==> config.mk <==
export PLATFORM = asap7
export DESIGN_NAME = rc4_xor_stream
export DESIGN_NICKNAME = d
export VERILOG_FILES = /design/src/rtl/rc4_xor_stream.sv
export SDC_FILE = /design/constraint.sdc
export NUM_CORES = 1
export LEC_CHECK = 0
export BUFFER_PORTS_ARGS = -buffer_cell BUFx2_ASAP7_75t_R
export CORE_ASPECT_RATIO = 1.4
export CORE_MARGIN = 2
export CORE_UTILIZATION = 45
export CORNER = BC
export CTS_CLUSTER_SIZE = 14
export DETAILED_ROUTE_END_ITERATION = 10
export GPL_TIMING_DRIVEN = 0
export PLACE_DENSITY = 0.66
export SYNTH_ARGS = -nofsm -noshare
export SYNTH_HDL_FRONTEND = slang
export SYNTH_SLANG_ARGS = --single-unit
==> constraint.sdc <==
# times in ps, capacitances in fF
create_clock -name clk -period 340 [get_ports clk]
set_input_delay 68 -clock clk [delete_from_list [all_inputs] [get_ports clk]]
set_output_delay 68 -clock clk [all_outputs]
set_load 1 [all_outputs]
==> src/rtl/rc4_xor_stream.sv <==
// Keystream XOR engine: prefetches keystream bytes into a small FIFO and XORs them with the input stream.
// Define RC4_XOR_DROP_EN to discard the first DROP_COUNT keystream bytes of every session.
module rc4_xor_stream #(
  parameter int KS_DEPTH   = 4,
  parameter int DROP_COUNT = 256
) (
  input  logic        clk,
  input  logic        rst,
  input  logic        start,
  input  logic [15:0] length,
  input  logic        ks_valid,
  input  logic [7:0]  ks_data,
  output logic        ks_ready,
  input  logic        in_valid,
  input  logic [7:0]  in_data,
  output logic        in_ready,
  output logic        out_valid,
  output logic [7:0]  out_data,
  input  logic        out_ready,
  output logic        busy,
  output logic        done
);
  localparam int AW = (KS_DEPTH > 1) ? $clog2(KS_DEPTH) : 1;
  localparam int CW = $clog2(KS_DEPTH + 1);
  localparam logic [CW-1:0] FULL_CNT = CW'(KS_DEPTH);

`ifdef RC4_XOR_DROP_EN
  typedef enum logic [1:0] {IDLE = 2'd0, DROP = 2'd1, RUN = 2'd2, DRAIN = 2'd3} state_t;
  localparam logic [15:0] DROP_LAST = 16'(DROP_COUNT - 1);
  logic [15:0] drop_cnt_q, drop_cnt_d;
`else
  typedef enum logic [1:0] {IDLE = 2'd0, RUN = 2'd2, DRAIN = 2'd3} state_t;
`endif

  state_t          state_q, state_d;
  logic [15:0]     rem_q, rem_d;
  logic [CW-1:0]   cnt_q, cnt_d;
  logic [AW-1:0]   wr_ptr_q, wr_ptr_d;
  logic [AW-1:0]   rd_ptr_q, rd_ptr_d;
  logic            out_valid_q, out_valid_d;
  logic [7:0]      out_data_q, out_data_d;
  logic            done_q, done_d;
  logic [7:0]      ks_mem_q [KS_DEPTH];

  logic            in_xfer;
  logic            ks_xfer;
  logic            push;
  logic            fifo_room;
  logic            fetch_ok;
  logic [7:0]      ks_head;

  always_comb begin
    ks_head   = ks_mem_q[rd_ptr_q];
    in_ready  = (state_q == RUN) && (cnt_q != '0) && (!out_valid_q || out_ready);
    in_xfer   = in_valid && in_ready;
    // A pop in the same cycle frees a slot, so a full FIFO can still take a byte.
    fifo_room = (cnt_q != FULL_CNT) || in_xfer;
    fetch_ok  = 16'(cnt_q) < rem_q;
    ks_ready  = (state_q == RUN) && fifo_room && fetch_ok;
`ifdef RC4_XOR_DROP_EN
    if (state_q == DROP) ks_ready = 1'b1;
`endif
    ks_xfer   = ks_valid && ks_ready;
    push      = ks_xfer && (state_q == RUN);

    state_d     = state_q;
    rem_d       = rem_q;
    cnt_d       = cnt_q;
    wr_ptr_d    = wr_ptr_q;
    rd_ptr_d    = rd_ptr_q;
    out_valid_d = out_valid_q;
    out_data_d  = out_data_q;
    done_d      = 1'b0;
`ifdef RC4_XOR_DROP_EN
    drop_cnt_d  = drop_cnt_q;
`endif

    if (push) wr_ptr_d = wr_ptr_q + AW'(1);
    if (in_xfer) begin
      rd_ptr_d    = rd_ptr_q + AW'(1);
      rem_d       = rem_q - 16'd1;
      out_valid_d = 1'b1;
      out_data_d  = in_data ^ ks_head;
    end else if (out_ready) begin
      out_valid_d = 1'b0;
    end
    cnt_d = cnt_q + CW'(push) - CW'(in_xfer);

    case (state_q)
      IDLE: begin
        if (start) begin
          rem_d = length;
          if (length == 16'd0) begin
            done_d = 1'b1;
          end else begin
`ifdef RC4_XOR_DROP_EN
            state_d    = DROP;
            drop_cnt_d = 16'd0;
`else
            state_d    = RUN;
`endif
          end
        end
      end
`ifdef RC4_XOR_DROP_EN
      DROP: begin
        if (ks_xfer) begin
          if (drop_cnt_q == DROP_LAST) state_d = RUN;
          else drop_cnt_d = drop_cnt_q + 16'd1;
        end
      end
`endif
      RUN: begin
        if (in_xfer && rem_q == 16'd1) state_d = DRAIN;
      end
      DRAIN: begin
        if (out_valid_q && out_ready) begin
          state_d = IDLE;
          done_d  = 1'b1;
        end
      end
      default: state_d = IDLE;
    endcase

    // Any leftover prefetched keystream is dropped whenever the block is idle.
    if (state_d == IDLE) begin
      cnt_d    = '0;
      wr_ptr_d = '0;
      rd_ptr_d = '0;
    end
  end

  always_ff @(posedge clk) begin
    if (rst) begin
      state_q     <= IDLE;
      rem_q       <= 16'd0;
      cnt_q       <= '0;
      wr_ptr_q    <= '0;
      rd_ptr_q    <= '0;
      out_valid_q <= 1'b0;
      out_data_q  <= 8'd0;
      done_q      <= 1'b0;
`ifdef RC4_XOR_DROP_EN
      drop_cnt_q  <= 16'd0;
`endif
    end else begin
      state_q     <= state_d;
      rem_q       <= rem_d;
      cnt_q       <= cnt_d;
      wr_ptr_q    <= wr_ptr_d;
      rd_ptr_q    <= rd_ptr_d;
      out_valid_q <= out_valid_d;
      out_data_q  <= out_data_d;
      done_q      <= done_d;
`ifdef RC4_XOR_DROP_EN
      drop_cnt_q  <= drop_cnt_d;
`endif
    end
  end

  always_ff @(posedge clk) begin
    if (push) ks_mem_q[wr_ptr_q] <= ks_data;
  end

  assign out_valid = out_valid_q;
  assign out_data  = out_data_q;
  assign busy      = (state_q != IDLE);
  assign done      = done_q;
endmodule

==> results summary, run 1 <==
The M3 track demand over resource came out at 14.3%. By count the netlist is led by 69 x DFFHQNx1_ASAP7_75t_R, 44 x OAI21x1_ASAP7_75t_R, 43 x INVx1_ASAP7_75t_R. The run finished with clean final reports. The worst clock skew on the final layout came out at 2.82 ps. The detailed-placement wirelength estimate is 888 um.

The remaining routing DRC violations is 0. CTS placed an instance of BUFx4_ASAP7_75t_R at the clock tree root. The number of nets in the synthesized netlist is 445. After global routing, the most crowded layer is M3.

STA classifies the critical path endpoint as a primary output. The slowest stage of the critical path belongs to the cell DFFHQNx1_ASAP7_75t_R. Setup repair after global routing left no endpoint under its margin. From bottom edge to top edge, the die measures 16.9 um.

The worst hold path belongs to the class primary input to register. On the worst path, the slowest cell contributes a delay of 54 ps. The die area came out at 223 um^2. The setup TNS came out at 0 ps.

The simple-gate area share of the yosys netlist is 18.8%. The post-synthesis share of cell area spent on full adders, half adders and majority gates came out at 0.382%. Summed over all cells, the static leakage comes to 41.3 nW. The later-pin clock latency in the skew report came out at 47 ps. The cell area after synthesis came out at 53.4 um^2. DFFHQNx1_ASAP7_75t_R takes more of the synthesized area than any other cell. The final number of max-transition violations is 0. TritonCTS created 9 clock buffers. The share of synthesized area in the top cell type comes to 37.7%.

The fraction of synthesized cell area in xor and xnor cells came out at 3.90%. The synthesized area per cell is 0.132 um^2. Synthesis produced a netlist whose cell count is 406. Setup slack on the critical path of the routed design comes to 10.7 ps. The detail route stage leaves a number of antenna-violating nets equal to 0. The storage element area came out at 20.1 um^2. The width of the die is 13.2 um. The count of H-tree levels built during CTS came out at 3.

The worst setup slack for register-to-register paths came out at 37 ps. Across the VDD grid, the largest voltage drop is 3.44 mV. The worst register-to-register path ends at cnt_q[2]. The prevailing post-synth register cell is DFFHQNx1_ASAP7_75t_R. The multi-input logic area came out at 28.5 um^2. The placeable core region came out at 116 um^2.

The detailed-route vias per instance came out at 6.67. Of all flip-flops after synthesis, the portion carrying an async set or reset was 0%. The post-place setup slack is 13.7 ps. The required time of the critical path came out at 272 ps. The TritonCTS clock tree is built. The register area share after synthesis is 37.7%. The total via count after detailed routing is 3,771. The share of the clock period used by the worst path came out at 96.9%. The kind of cell adding the most delay to the critical path is simple AND/OR/NAND/NOR gates.

The final RePlAce weighted congestion came out at 0.541. Headroom to the max-slew limit came out at 83.4%. The M3 layer wire length in the routed design came out at 630 um.

For hold timing, the worst endpoint is rem_q[15]. The clock tree buffer depth came out at 2. The final period demand of the worst path is 329 ps. The total iterations of the first detailed-routing run came out at 2. After synthesis, the largest family of logic cells by area is compound AO/OA/AOI/OAI gates. In this run the count of I/O pins placed on the die edge is 51.

In this run the critical register-to-register path is launched from rem_q[8]. The number of register bits inferred by synthesis is 69. The startpoint kind of the worst setup timing path is a register.

The signal on the critical path passes through AND4x2 > AND5x1 > OA211x2 > BUFx6f > BUFx12f > OR3x1 > INVx1 > BUFx2. The tightest hold path in the finished design has a slack of 36.5 ps. The total congestion overflow after global routing is 0.

The slew at the pin closest to its max-slew limit came out at 53.0 ps. The number of setup violations in the final report is 0. The number of fill cells in the layout is 651. Power spread over the standard cell area amounts to 13,400 nW/um^2.

The worst setup path is of the register to primary output kind. The diode insertion count for antenna repair came out at 0. Summing the areas of all compound-gate instances in the mapped netlist gives 30.3% of the synthesized area. The overall global routing resource usage came out at 6.33%.

In this run the most critical hold path is launched from length[15]. The number of max-capacitance violations reported came out at 0. Input and output buffers added on the ports amount to 49. The global-route track usage on M2 came out at 12.0%. After detailed routing, the total wire length is 1.15 mm.

The via count of the first global-routing pass is 3,572. The M4 usage in global routing came out at 1.87%. After synthesis, the cell types taking the most area are DFFHQNx1_ASAP7_75t_R 38%, OAI21x1_ASAP7_75t_R 9.6%, OA21x2_ASAP7_75t_R 8.0%.

The first global-routing pass estimated 1.80 mm of wire. Counting instances, the worst hold path has a depth of 2. The critical path contains buffers and inverters numbering 4 combined. The most frequent cell after synthesis is DFFHQNx1_ASAP7_75t_R. Along the worst path, the maximum fanout reaches 10.

The M4 routed wirelength is 80 um. The DRC marker count from the first detailed-route iteration came out at 28. Entering global routing, the biggest net connects 13 pins. The maximum clock frequency is 3.04 GHz.

Data on the critical path arrives at its endpoint at 261 ps. The detail-routed net length per standard cell is 2.03 um. The starting density of the core is 46.1%. The number of unique standard cell types used by synthesis came out at 32. Clock tree synthesis found a total of 69 sinks. Clock-pin slew was measured on the worst setup and hold paths at 18 ps. The wire length on M2 came out at 398 um. The number of synthesis warnings came out at 1. The number of core rows came out at 47. The layout cell share with drive strength beyond 1 came out at 41.0%.

The number of hold violations in the final report is 0. The number of cells on the worst reg-to-reg path is 11. The layout-stage area growth over the synthesis result came out at 16.4%. In the final design database the tool counted 505 nets.
cell type report:
type                    instances  area share (%)
inverters                      43            3.02
well taps                      94            4.41
repair buffers                 49            5.74
plain buffers                  28            4.69
multi-input cells             266            45.9
clock buffers                  14            3.63
clock inverters                 2           0.281
flip-flops and latches         69            32.3
cell usage in the layout (no fill, tap or decap), types with 10 or more instances in the layout:
master and n:
OAI21x1_ASAP7_75t_R 44, INVx1_ASAP7_75t_R 43, OR3x1_ASAP7_75t_R 19, NAND2x1_ASAP7_75t_R 22, AND3x1_ASAP7_75t_R 17, DFFHQNx1_ASAP7_75t_R 69, AND5x1_ASAP7_75t_R 10, OA21x2_ASAP7_75t_R 42
XNOR2x2_ASAP7_75t_R 12, AO21x1_ASAP7_75t_R 19, BUFx2_ASAP7_75t_R 61, OA211x2_ASAP7_75t_R 28
through the flow:
| step | cell area [um^2] | power, mW | std cells | utilization [%] |
|---|---|---|---|---|
| floorplan | 53.4 | 0.520 | 406 | - |
| global placement | 59.7 | 0.546 | 549 | 51.6 |
| detailed placement | 59.7 | 0.548 | 549 | 51.6 |
| CTS | 62.2 | 0.836 | 565 | 53.7 |
| global route | 62.2 | 0.855 | 565 | 53.7 |
| finish | 62.2 | 0.835 | 565 | 53.7 |
cells by family (layout without fill, tap and decap cells):
logic type                 after synthesis  count (layout)
AOI/OAI and AO/OA                      147             147
and+or+nand+nor                        105             105
DFF                                     69              69
xor gates and xnor gates                13              13
buffers and inverters                   71             136
adders and majority gates                1               1
state kept, by name, indices dropped and copies added, names as in the netlist, named ones only:
register   cells
rd_ptr_q       2
out_valid      1
state_q        2
rem_q         16
done           1
cnt_q          3
wr_ptr_q       2
ks_mem_q      32
out_data       8
where the power goes:
part           switching [mW]  internal, mW
logic                  0.0719        0.0921
clock network           0.119         0.179
registers              0.0262         0.346
total                   0.217         0.617
routing by layer:
layer  part of all wire, %  vias up
M4                     7.0       30
M3                      55      146
M1                       -     1555
M2                      35     2040
M6                       0        0
M7                       0        -
M5                     3.2        0
how the worst max path moves through the flow:
stage	start	to	slack (ps)	depth (start not counted)
finish	rem_q[8]	ks_ready	11	8
global route	rem_q[8]	ks_ready	2	8
CTS	rem_q[8]	ks_ready	7	8
detailed placement	out_ready	cnt_q[2]	14	11
global placement	out_ready	cnt_q[2]	15	11
floorplan	out_ready	cnt_q[2]	47	10
timing repair:
| item | 4_1_cts | 5_1_grt |
|---|---|---|
| hold buffers | 0 | 0 |
| setup endpoints to repair | 0 | 1 |
| setup buffers | 0 | 0 |
| resized for setup | 0 | 1 |
Power figures use the tool's default switching activity.
==> run 2, diff against run 1 <==
--- a/config.mk
+++ b/config.mk
@@ -13,7 +13,8 @@
 export CTS_CLUSTER_SIZE = 14
 export DETAILED_ROUTE_END_ITERATION = 10
 export GPL_TIMING_DRIVEN = 0
-export PLACE_DENSITY = 0.66
+export PLACE_DENSITY_LB_ADDON = 0.05
+export SKIP_CTS_REPAIR_TIMING = 1
 export SYNTH_ARGS = -nofsm -noshare
 export SYNTH_HDL_FRONTEND = slang
 export SYNTH_SLANG_ARGS = --single-unit
==> constraint.sdc (replaced) <==
# times in ps, capacitances in fF
create_clock -name clk -period 390 [get_ports clk]
set_input_delay 78 -clock clk [delete_from_list [all_inputs] [get_ports clk]]
set_output_delay 78 -clock clk [all_outputs]
set_load 1 [all_outputs]
==> run 2 against run 1 <==
Clock skew up 0.10 ps. First-iteration DRC count rose to 2.6 times the previous value. Setup slack better by 34 ps. Largest power group unchanged.
==> results summary, run 2 (same netlist as run 1, synthesis figures left out) <==
Setup repair after global routing left no endpoint under its margin. The detail-routed net length per standard cell came to 2.13 um (+5.0%). The number of hold violations in the final report is 0 (unchanged). The number of max-capacitance violations reported is 0 (unchanged). The worst relative slew slack is 83.8% (+0.37 points). The worst setup path is launched from a register.

The maximum clock frequency came out at 2.89 GHz. The final period demand of the worst path is 346 ps. The net count of the finished layout came out at 505 (unchanged). The largest net degree at the start of global routing came out at 13 (unchanged). The commonest non-fill, non-tap cell in the layout is DFFHQNx1_ASAP7_75t_R.

The width of the die is 13.2 um (unchanged). The total via count after detailed routing came out at 3,795 (+0.64%). The layout cell share with drive strength beyond 1 is 40.8% (-0.21 points).

The total iterations of the first detailed-routing run came out at 3 (+1). The total CTS buffers was 9 (unchanged). The post-place setup slack is 49.8 ps (+36.1 ps).

The number of buffers added on ports came out at 49 (unchanged). The count of clock tree sinks was 69 (unchanged). The remaining antenna violation count after routing came out at 0 (unchanged). The power per cell area is 11,400 nW/um^2 (-15%). The setup TNS came out at 0 ps (unchanged). The total leakage power came to 41.0 nW (-0.73%).

The least setup slack across all paths after layout is 44.3 ps (+33.6 ps). The M3 track demand over resource came to 15.0% (+0.67 points). The global-route track usage on M2 came out at 12.8% (+0.78 points). The share of the clock period used by the worst path came out at 88.6%. The overall die height came out at 16.9 um (unchanged). The worst clock skew on the final layout came out at 2.92 ps (+0.0999 ps). The final core area utilization came to 53.5% (-0.23 points).

The detailed-placement wirelength estimate came to 908 um (+2.3%). The M4 usage in global routing came to 1.92% (+0.052 points). The later-pin clock latency in the skew report is 47 ps (about the same). The multi-input logic area came out at 28.5 um^2 (about the same).

The global-route wire length before repair is 1.90 mm (+5.1%). The global routing stage identified its most utilized layer as M3. STA classifies the critical path endpoint as a primary output.

The final RePlAce weighted congestion came out at 0.523 (-3.3%). The placeable core region is 116 um^2 (unchanged). The cell sitting at the root of the clock tree is a BUFx4_ASAP7_75t_R. The class of the worst hold path is primary input to register. The critical path is of the register to primary output type. The count of H-tree levels built during CTS is 3 (unchanged). The critical path arrival came to 268 ps (+6 ps). In the layout the commonest cells are 69 x DFFHQNx1_ASAP7_75t_R, 61 x BUFx2_ASAP7_75t_R, 44 x OAI21x1_ASAP7_75t_R, 43 x INVx1_ASAP7_75t_R, 42 x OA21x2_ASAP7_75t_R.

The number of fill cells in the layout came to 620 (-4.8%). The hold slack is 44.8 ps (+8.29 ps). The final number of max-transition violations came out at 0 (unchanged). The peak supply drop was 3.19 mV (-7.4%).

The detailed-route vias per instance came out at 6.72 (+0.64%). The starting density of the core is 46.1% (unchanged). The TritonCTS clock tree is built. The flow ran to the end, and the final reports show no timing, DRC or antenna violations. The required time of the critical path came out at 312 ps (+40 ps). The storage element area is 20.1 um^2 (unchanged).

The largest fanout on the critical path was 10 (unchanged). Relative to the synthesized area, the layout overhead comes to 15.9%. The aggregate routed wire length came out at 1.20 mm (+5.0%). The number of core rows is 47 (unchanged). The total congestion overflow after global routing came out at 0 (unchanged). The DRC marker count from the first detailed-route iteration came to 74 (+160%). The die area is 223 um^2 (unchanged).

The via count of the first global-routing pass came out at 3,645 (+2.0%). The number of I/O pins is 51 (unchanged). The clock tree buffer depth is 2 (unchanged). The slew at the pin closest to its max-slew limit came out at 51.9 ps (-1.17 ps).

The overall global routing resource usage is 6.71% (+0.38 points). The number of flip-flops in the largest register is 32 (unchanged). The number of setup violations in the final report is 0 (unchanged). The remaining routing DRC violations came out at 0 (unchanged).

The clock-pin transition on the worst setup and hold timing paths came to 18 ps (about the same). The diode insertion count for antenna repair is 0 (unchanged). More flip-flops sit in one register than any other, and that register is ks_mem_q.
==> run 2: final cells by class <==
| type | instances | share of cell area [%] |
|---|---|---|
| Clock inverter | 3 | 0.400 |
| Sequential cell | 69 | 32.5 |
| Multi-Input combinational cell | 266 | 46.0 |
| Tap cell | 94 | 4.43 |
| Clock buffer | 13 | 3.13 |
| Timing Repair Buffer | 49 | 5.77 |
| Inverter | 43 | 3.04 |
| Buffer | 28 | 4.71 |
==> run 2: power by group <==
group	internal [mW]	switching, mW
sequential	0.302	0.0227
combinational	0.0801	0.0628
clock	0.134	0.104
==> run 2: metal layers <==
layer,up-vias,wire (um)
M7,-,0
M6,0,0
M5,0,50
M4,36,82
M3,159,644
M2,2045,426
M1,1555,-
==> run 2: path summary, 6_finish.rpt <==
path | startpoint | end | slack [ps] | depth (start not counted)
max | rem_q[8] | ks_ready | 44 | 8
min | length[14] | rem_q[14] | 45 | 2
max reg2reg | rem_q[8] | cnt_q[2] | 81 | 11
min reg2reg | ks_mem_q[2][1] | ks_mem_q[2][1] | 45 | 2
==> run 2: metrics by stage <==
| stage | instance area (um^2) | cells | total power [mW] |
|---|---|---|---|
| global route | 61.9 | 565 | 0.725 |
| floorplan | 53.4 | 406 | 0.454 |
| global placement | 59.7 | 549 | 0.477 |
| CTS | 61.9 | 565 | 0.709 |
| finish | 61.9 | 565 | 0.706 |
| detailed placement | 59.7 | 549 | 0.478 |
==> run 2: worst max-delay path, cell delays in order (launching register included) <==
cell and delay [ps]:
DFFHQNx1_ASAP7_75t_R 53, AND4x1_ASAP7_75t_R 40, AND5x1_ASAP7_75t_R 37, OA211x2_ASAP7_75t_R 24, BUFx6f_ASAP7_75t_R 15, BUFx12f_ASAP7_75t_R 16
OR3x1_ASAP7_75t_R 13, INVx1_ASAP7_75t_R 5, BUFx2_ASAP7_75t_R 13
==> run 3, diff against run 2 <==
--- a/config.mk
+++ b/config.mk
@@ -5,6 +5,7 @@
 export SDC_FILE = /design/constraint.sdc
 export NUM_CORES = 1
 export LEC_CHECK = 0
+export ABC_AREA = 1
 export BUFFER_PORTS_ARGS = -buffer_cell BUFx2_ASAP7_75t_R
 export CORE_ASPECT_RATIO = 1.4
 export CORE_MARGIN = 2
==> constraint.sdc (replaced) <==
# times in ps, capacitances in fF
create_clock -name clk -period 370 [get_ports clk]
set_input_delay 74 -clock clk [delete_from_list [all_inputs] [get_ports clk]]
set_output_delay 74 -clock clk [all_outputs]
set_load 1 [all_outputs]
==> run 3 against run 2 <==
Wire length decreased by 6.2%. Setup slack better by 30 ps. Synthesized cell count up 9.4%.
==> results summary, run 3 <==
The number of flip-flops in the largest register was 32 (unchanged). The worst setup slack for register-to-register paths is 85 ps (+4 ps). The root buffer cell is BUFx4_ASAP7_75t_R. The register area share after synthesis was 36.1% (-1.6 points). The number of cells on the worst hold path is 2 (unchanged). The run finished with clean final reports. The combinational cell fraction of total power is 20.9% (+0.6 points).

STA classifies the critical path endpoint as a primary output. The final number of max-transition violations is 0 (unchanged). The final period demand of the worst path is 295 ps.

The internal power of the cells came out at 0.562 mW (+8.8%). The share of total power consumed by net switching came out at 27.1% (+0.29 points). The die area is 230 um^2 (+3.1%). The peak supply drop came out at 3.95 mV (+24%). The overall die height came out at 17.2 um (+1.6%). The worst clock skew on the final layout came out at 3.22 ps (+0.302 ps). The instance count of the mapped netlist is 444 (+9.4%). The startpoint of the worst register-to-register path is rem_q[3]. The total via count after detailed routing came out at 3,654 (-3.7%). The final RePlAce weighted congestion is 0.540 (+3.1%).

The number of cells after detailed placement came out at 590 (+7.5%). The hold slack is 36.1 ps (-8.66 ps). The number of unique standard cell types used by synthesis is 33 (+3.1%).

Setup repair after global routing left no endpoint under its margin. The post-synthesis share of cell area spent on full adders, half adders and majority gates is 0.366% (-0.016 points). The power per cell area came to 11,900 nW/um^2 (+4.7%).

The power spent charging and discharging nets came out at 0.209 mW (+10%). The diode insertion count for antenna repair was 0 (unchanged). The number of cells in the finished layout apart from fillers is 606 (+7.3%). The cell area after synthesis is 55.7 um^2 (+4.3%). The number of nets in the synthesized netlist is 483 (+8.5%). The DRC marker count from the first detailed-route iteration is 73 (-1.4%). The area share of the leading cell type in the synthesized netlist is 36.1% (-1.6 points).

The net count of the finished layout came out at 544 (+7.7%). The total congestion overflow after global routing is 0 (unchanged). The number of I/O pins is 51 (unchanged). After synthesis, the largest family of logic cells by area is compound AO/OA/AOI/OAI gates. The later-pin clock latency in the skew report came out at 47 ps (about the same). The detail-routed net length per standard cell is 1.86 um (-13%). The largest fanout on the critical path came to 4 (-6). The largest net degree at the start of global routing is 13 (unchanged). The layout-stage area growth over the synthesis result is 15.9% (about the same). The width of the die came out at 13.4 um (+1.5%).

By count the netlist is led by 76 x INVx1_ASAP7_75t_R, 69 x DFFHQNx1_ASAP7_75t_R, 58 x OAI21x1_ASAP7_75t_R. The simple-gate area share of the yosys netlist came to 19.0% (+0.24 points). Leaving out fill and tap cells, the most frequent cells in the layout are 76 x INVx1_ASAP7_75t_R, 69 x DFFHQNx1_ASAP7_75t_R, 62 x BUFx2_ASAP7_75t_R, 58 x OAI21x1_ASAP7_75t_R, 43 x AO21x1_ASAP7_75t_R.

The worst relative slew slack is 80.8% (-3.0 points). The placeable core region is 121 um^2 (+4.5%). The post-route cell area came out at 64.6 um^2 (+4.3%). The M3 layer wire length in the routed design is 607 um (-5.7%). The critical path arrival is 221 ps (-46 ps). The share of synthesized flip-flops with an asynchronous set or reset was 0% (unchanged). The setup TNS came to 0 ps (unchanged). Sorting the synthesized cells by area gives the leading types as DFFHQNx1_ASAP7_75t_R 36%, OAI21x1_ASAP7_75t_R 12%, OA21x2_ASAP7_75t_R 7.7%.

The total CTS buffers came out at 9 (unchanged). The number of register bits inferred by synthesis came out at 69 (unchanged). The endpoint of the most critical setup path is ks_ready.

The number of max-capacitance violations reported is 0 (unchanged). The part of the power in registers is 43.4% (-2.6 points). The clock-pin transition on the worst setup and hold timing paths is 19 ps (about the same). The complex-gate fraction of the synthesized area is 31.0% (+0.71 points). The aggregate routed wire length came out at 1.13 mm (-6.2%). The remaining antenna violation count after routing came to 0 (unchanged). Leaving out fill and tap cells, the most frequent cell in the layout is INVx1_ASAP7_75t_R. The cell type with the largest total area after synthesis is DFFHQNx1_ASAP7_75t_R. The number of hold violations in the final report is 0 (unchanged). The number of cells on the worst reg-to-reg path is 11 (unchanged). The overall power of the completed layout is 0.771 mW (+9.3%). The placed standard-cell area came out at 62.2 um^2 (+4.1%). The required time of the critical path came to 296 ps (-16 ps). The type of the worst setup path is register to primary output. The share of the clock period used by the worst path came out at 79.9%. The number of core rows is 48 (+2.1%). The number of buffers added on ports was 50 (+2.0%).

The remaining routing DRC violations is 0 (unchanged). The wire length on M2 is 409 um (-4.0%). The number of synthesis warnings is 1 (unchanged).

The layout cell share with drive strength beyond 1 came to 32.2% (-8.6 points). TritonCTS built the clock tree. The clock network fraction of design power is 35.7% (+2.0 points). The M4 routed wirelength was 54 um (-34%). The count of clock tree sinks is 69 (unchanged). The via count of the first global-routing pass is 3,769 (+3.4%). The slew at the pin closest to its max-slew limit came out at 61.4 ps (+9.57 ps). In this run the worst setup path begins at rem_q[3]. The overall global routing resource usage is 6.16% (-0.56 points). In this run the worst hold path is classified as primary input to register.

The number of setup violations in the final report was 0 (unchanged). The total leakage power came to 39.7 nW (-3.1%). The register with the most flip-flops is ks_mem_q. The most frequent cell after synthesis is INVx1_ASAP7_75t_R. The global-route wire length before repair came to 1.81 mm (-4.7%). In this run the critical register-to-register path is captured at cnt_q[2]. Derived from the worst setup path, the maximum achievable clock frequency is 3.38 GHz. The count of H-tree levels built during CTS is 3 (unchanged). The starting density of the core came to 46.0% (-0.10 points). The fraction of synthesized cell area in xor and xnor cells is 4.60% (+0.70 points). The detailed-route vias per instance came to 6.03 (-10%).

Among all flip-flop cells after synthesis, the most frequent one is DFFHQNx1_ASAP7_75t_R. The clock tree buffer depth came out at 2 (unchanged). The total iterations of the first detailed-routing run came out at 2 (-1). The detailed-placement wirelength estimate came out at 907 um (-0.19%).

The startpoint kind of the worst setup timing path is a register. The synthesized area per cell is 0.126 um^2 (-4.6%).
## run 3: worst max-delay path, stage by stage (launching register included)
cell and delay (ps):
DFFHQNx1_ASAP7_75t_R 51, NAND2x2_ASAP7_75t_R 22, NOR3x1_ASAP7_75t_R 24, NAND3x1_ASAP7_75t_R 23, OAI21x1_ASAP7_75t_R 21, INVx1_ASAP7_75t_R 14
BUFx2_ASAP7_75t_R 16
## run 3: worst min-delay path by stage
stage                   start  slack [ps]              to
2_1_floorplan  ks_mem_q[3][0]          41  ks_mem_q[3][0]
3_3_place_gp   ks_mem_q[3][4]          42  ks_mem_q[3][4]
3_5_place_dp   ks_mem_q[3][6]          42  ks_mem_q[3][6]
4_1_cts                   rst          35      state_q[0]
5_1_grt                   rst          34      state_q[0]
6_report                  rst          36      state_q[0]
## run 3: per-stage QoR
step	util (%)	setup WS [ps]
after global placement	51.4	56.6
after floorplan	-	83.6
final	53.4	74.5
after global routing	53.4	63.7
after CTS	53.4	72.6
after detailed placement	51.4	56.6
## run 3: final cells by class
cell class,instances,area [um^2]
clock inverter,2,0.175
clock buffer,14,2.26
buffer,16,1.34
tap,96,2.80
timing repair buffer,50,3.65
inverter,80,3.62
multi-input combinational,279,30.7
sequential,69,20.1
fill,717,56.5
## run 3: power by group through the flow
stage | combinational [mW] | sequential (mW) | clock, mW
2_1_floorplan | 0.139 | 0.343 | 0
3_3_place_gp | 0.161 | 0.345 | 0
3_5_place_dp | 0.162 | 0.345 | 0
4_1_cts | 0.162 | 0.335 | 0.278
5_1_grt | 0.169 | 0.336 | 0.287
6_report | 0.161 | 0.335 | 0.275
## run 3: per-layer routing
| layer | global-route usage, % | part of all wire (%) | vias to the layer above |
|---|---|---|---|
| M2 | 11.1 | 36 | 1937 |
| M5 | 2.87 | 5.0 | 0 |
| M7 | 0 | 0 | - |
| M6 | 0 | 0 | 0 |
| M3 | 14.1 | 54 | 113 |
| M1 | - | - | 1557 |
| M4 | 1.51 | 4.8 | 47 |
## run 3: cells by family (layout without fill, tap and decap cells)
family / Yosys count / in the layout
compound gates: 163 / 163
simple gates: 99 / 99
buf+inv: 96 / 162
flops: 69 / 69
xor+xnor: 16 / 16
fa+ha+maj: 1 / 1
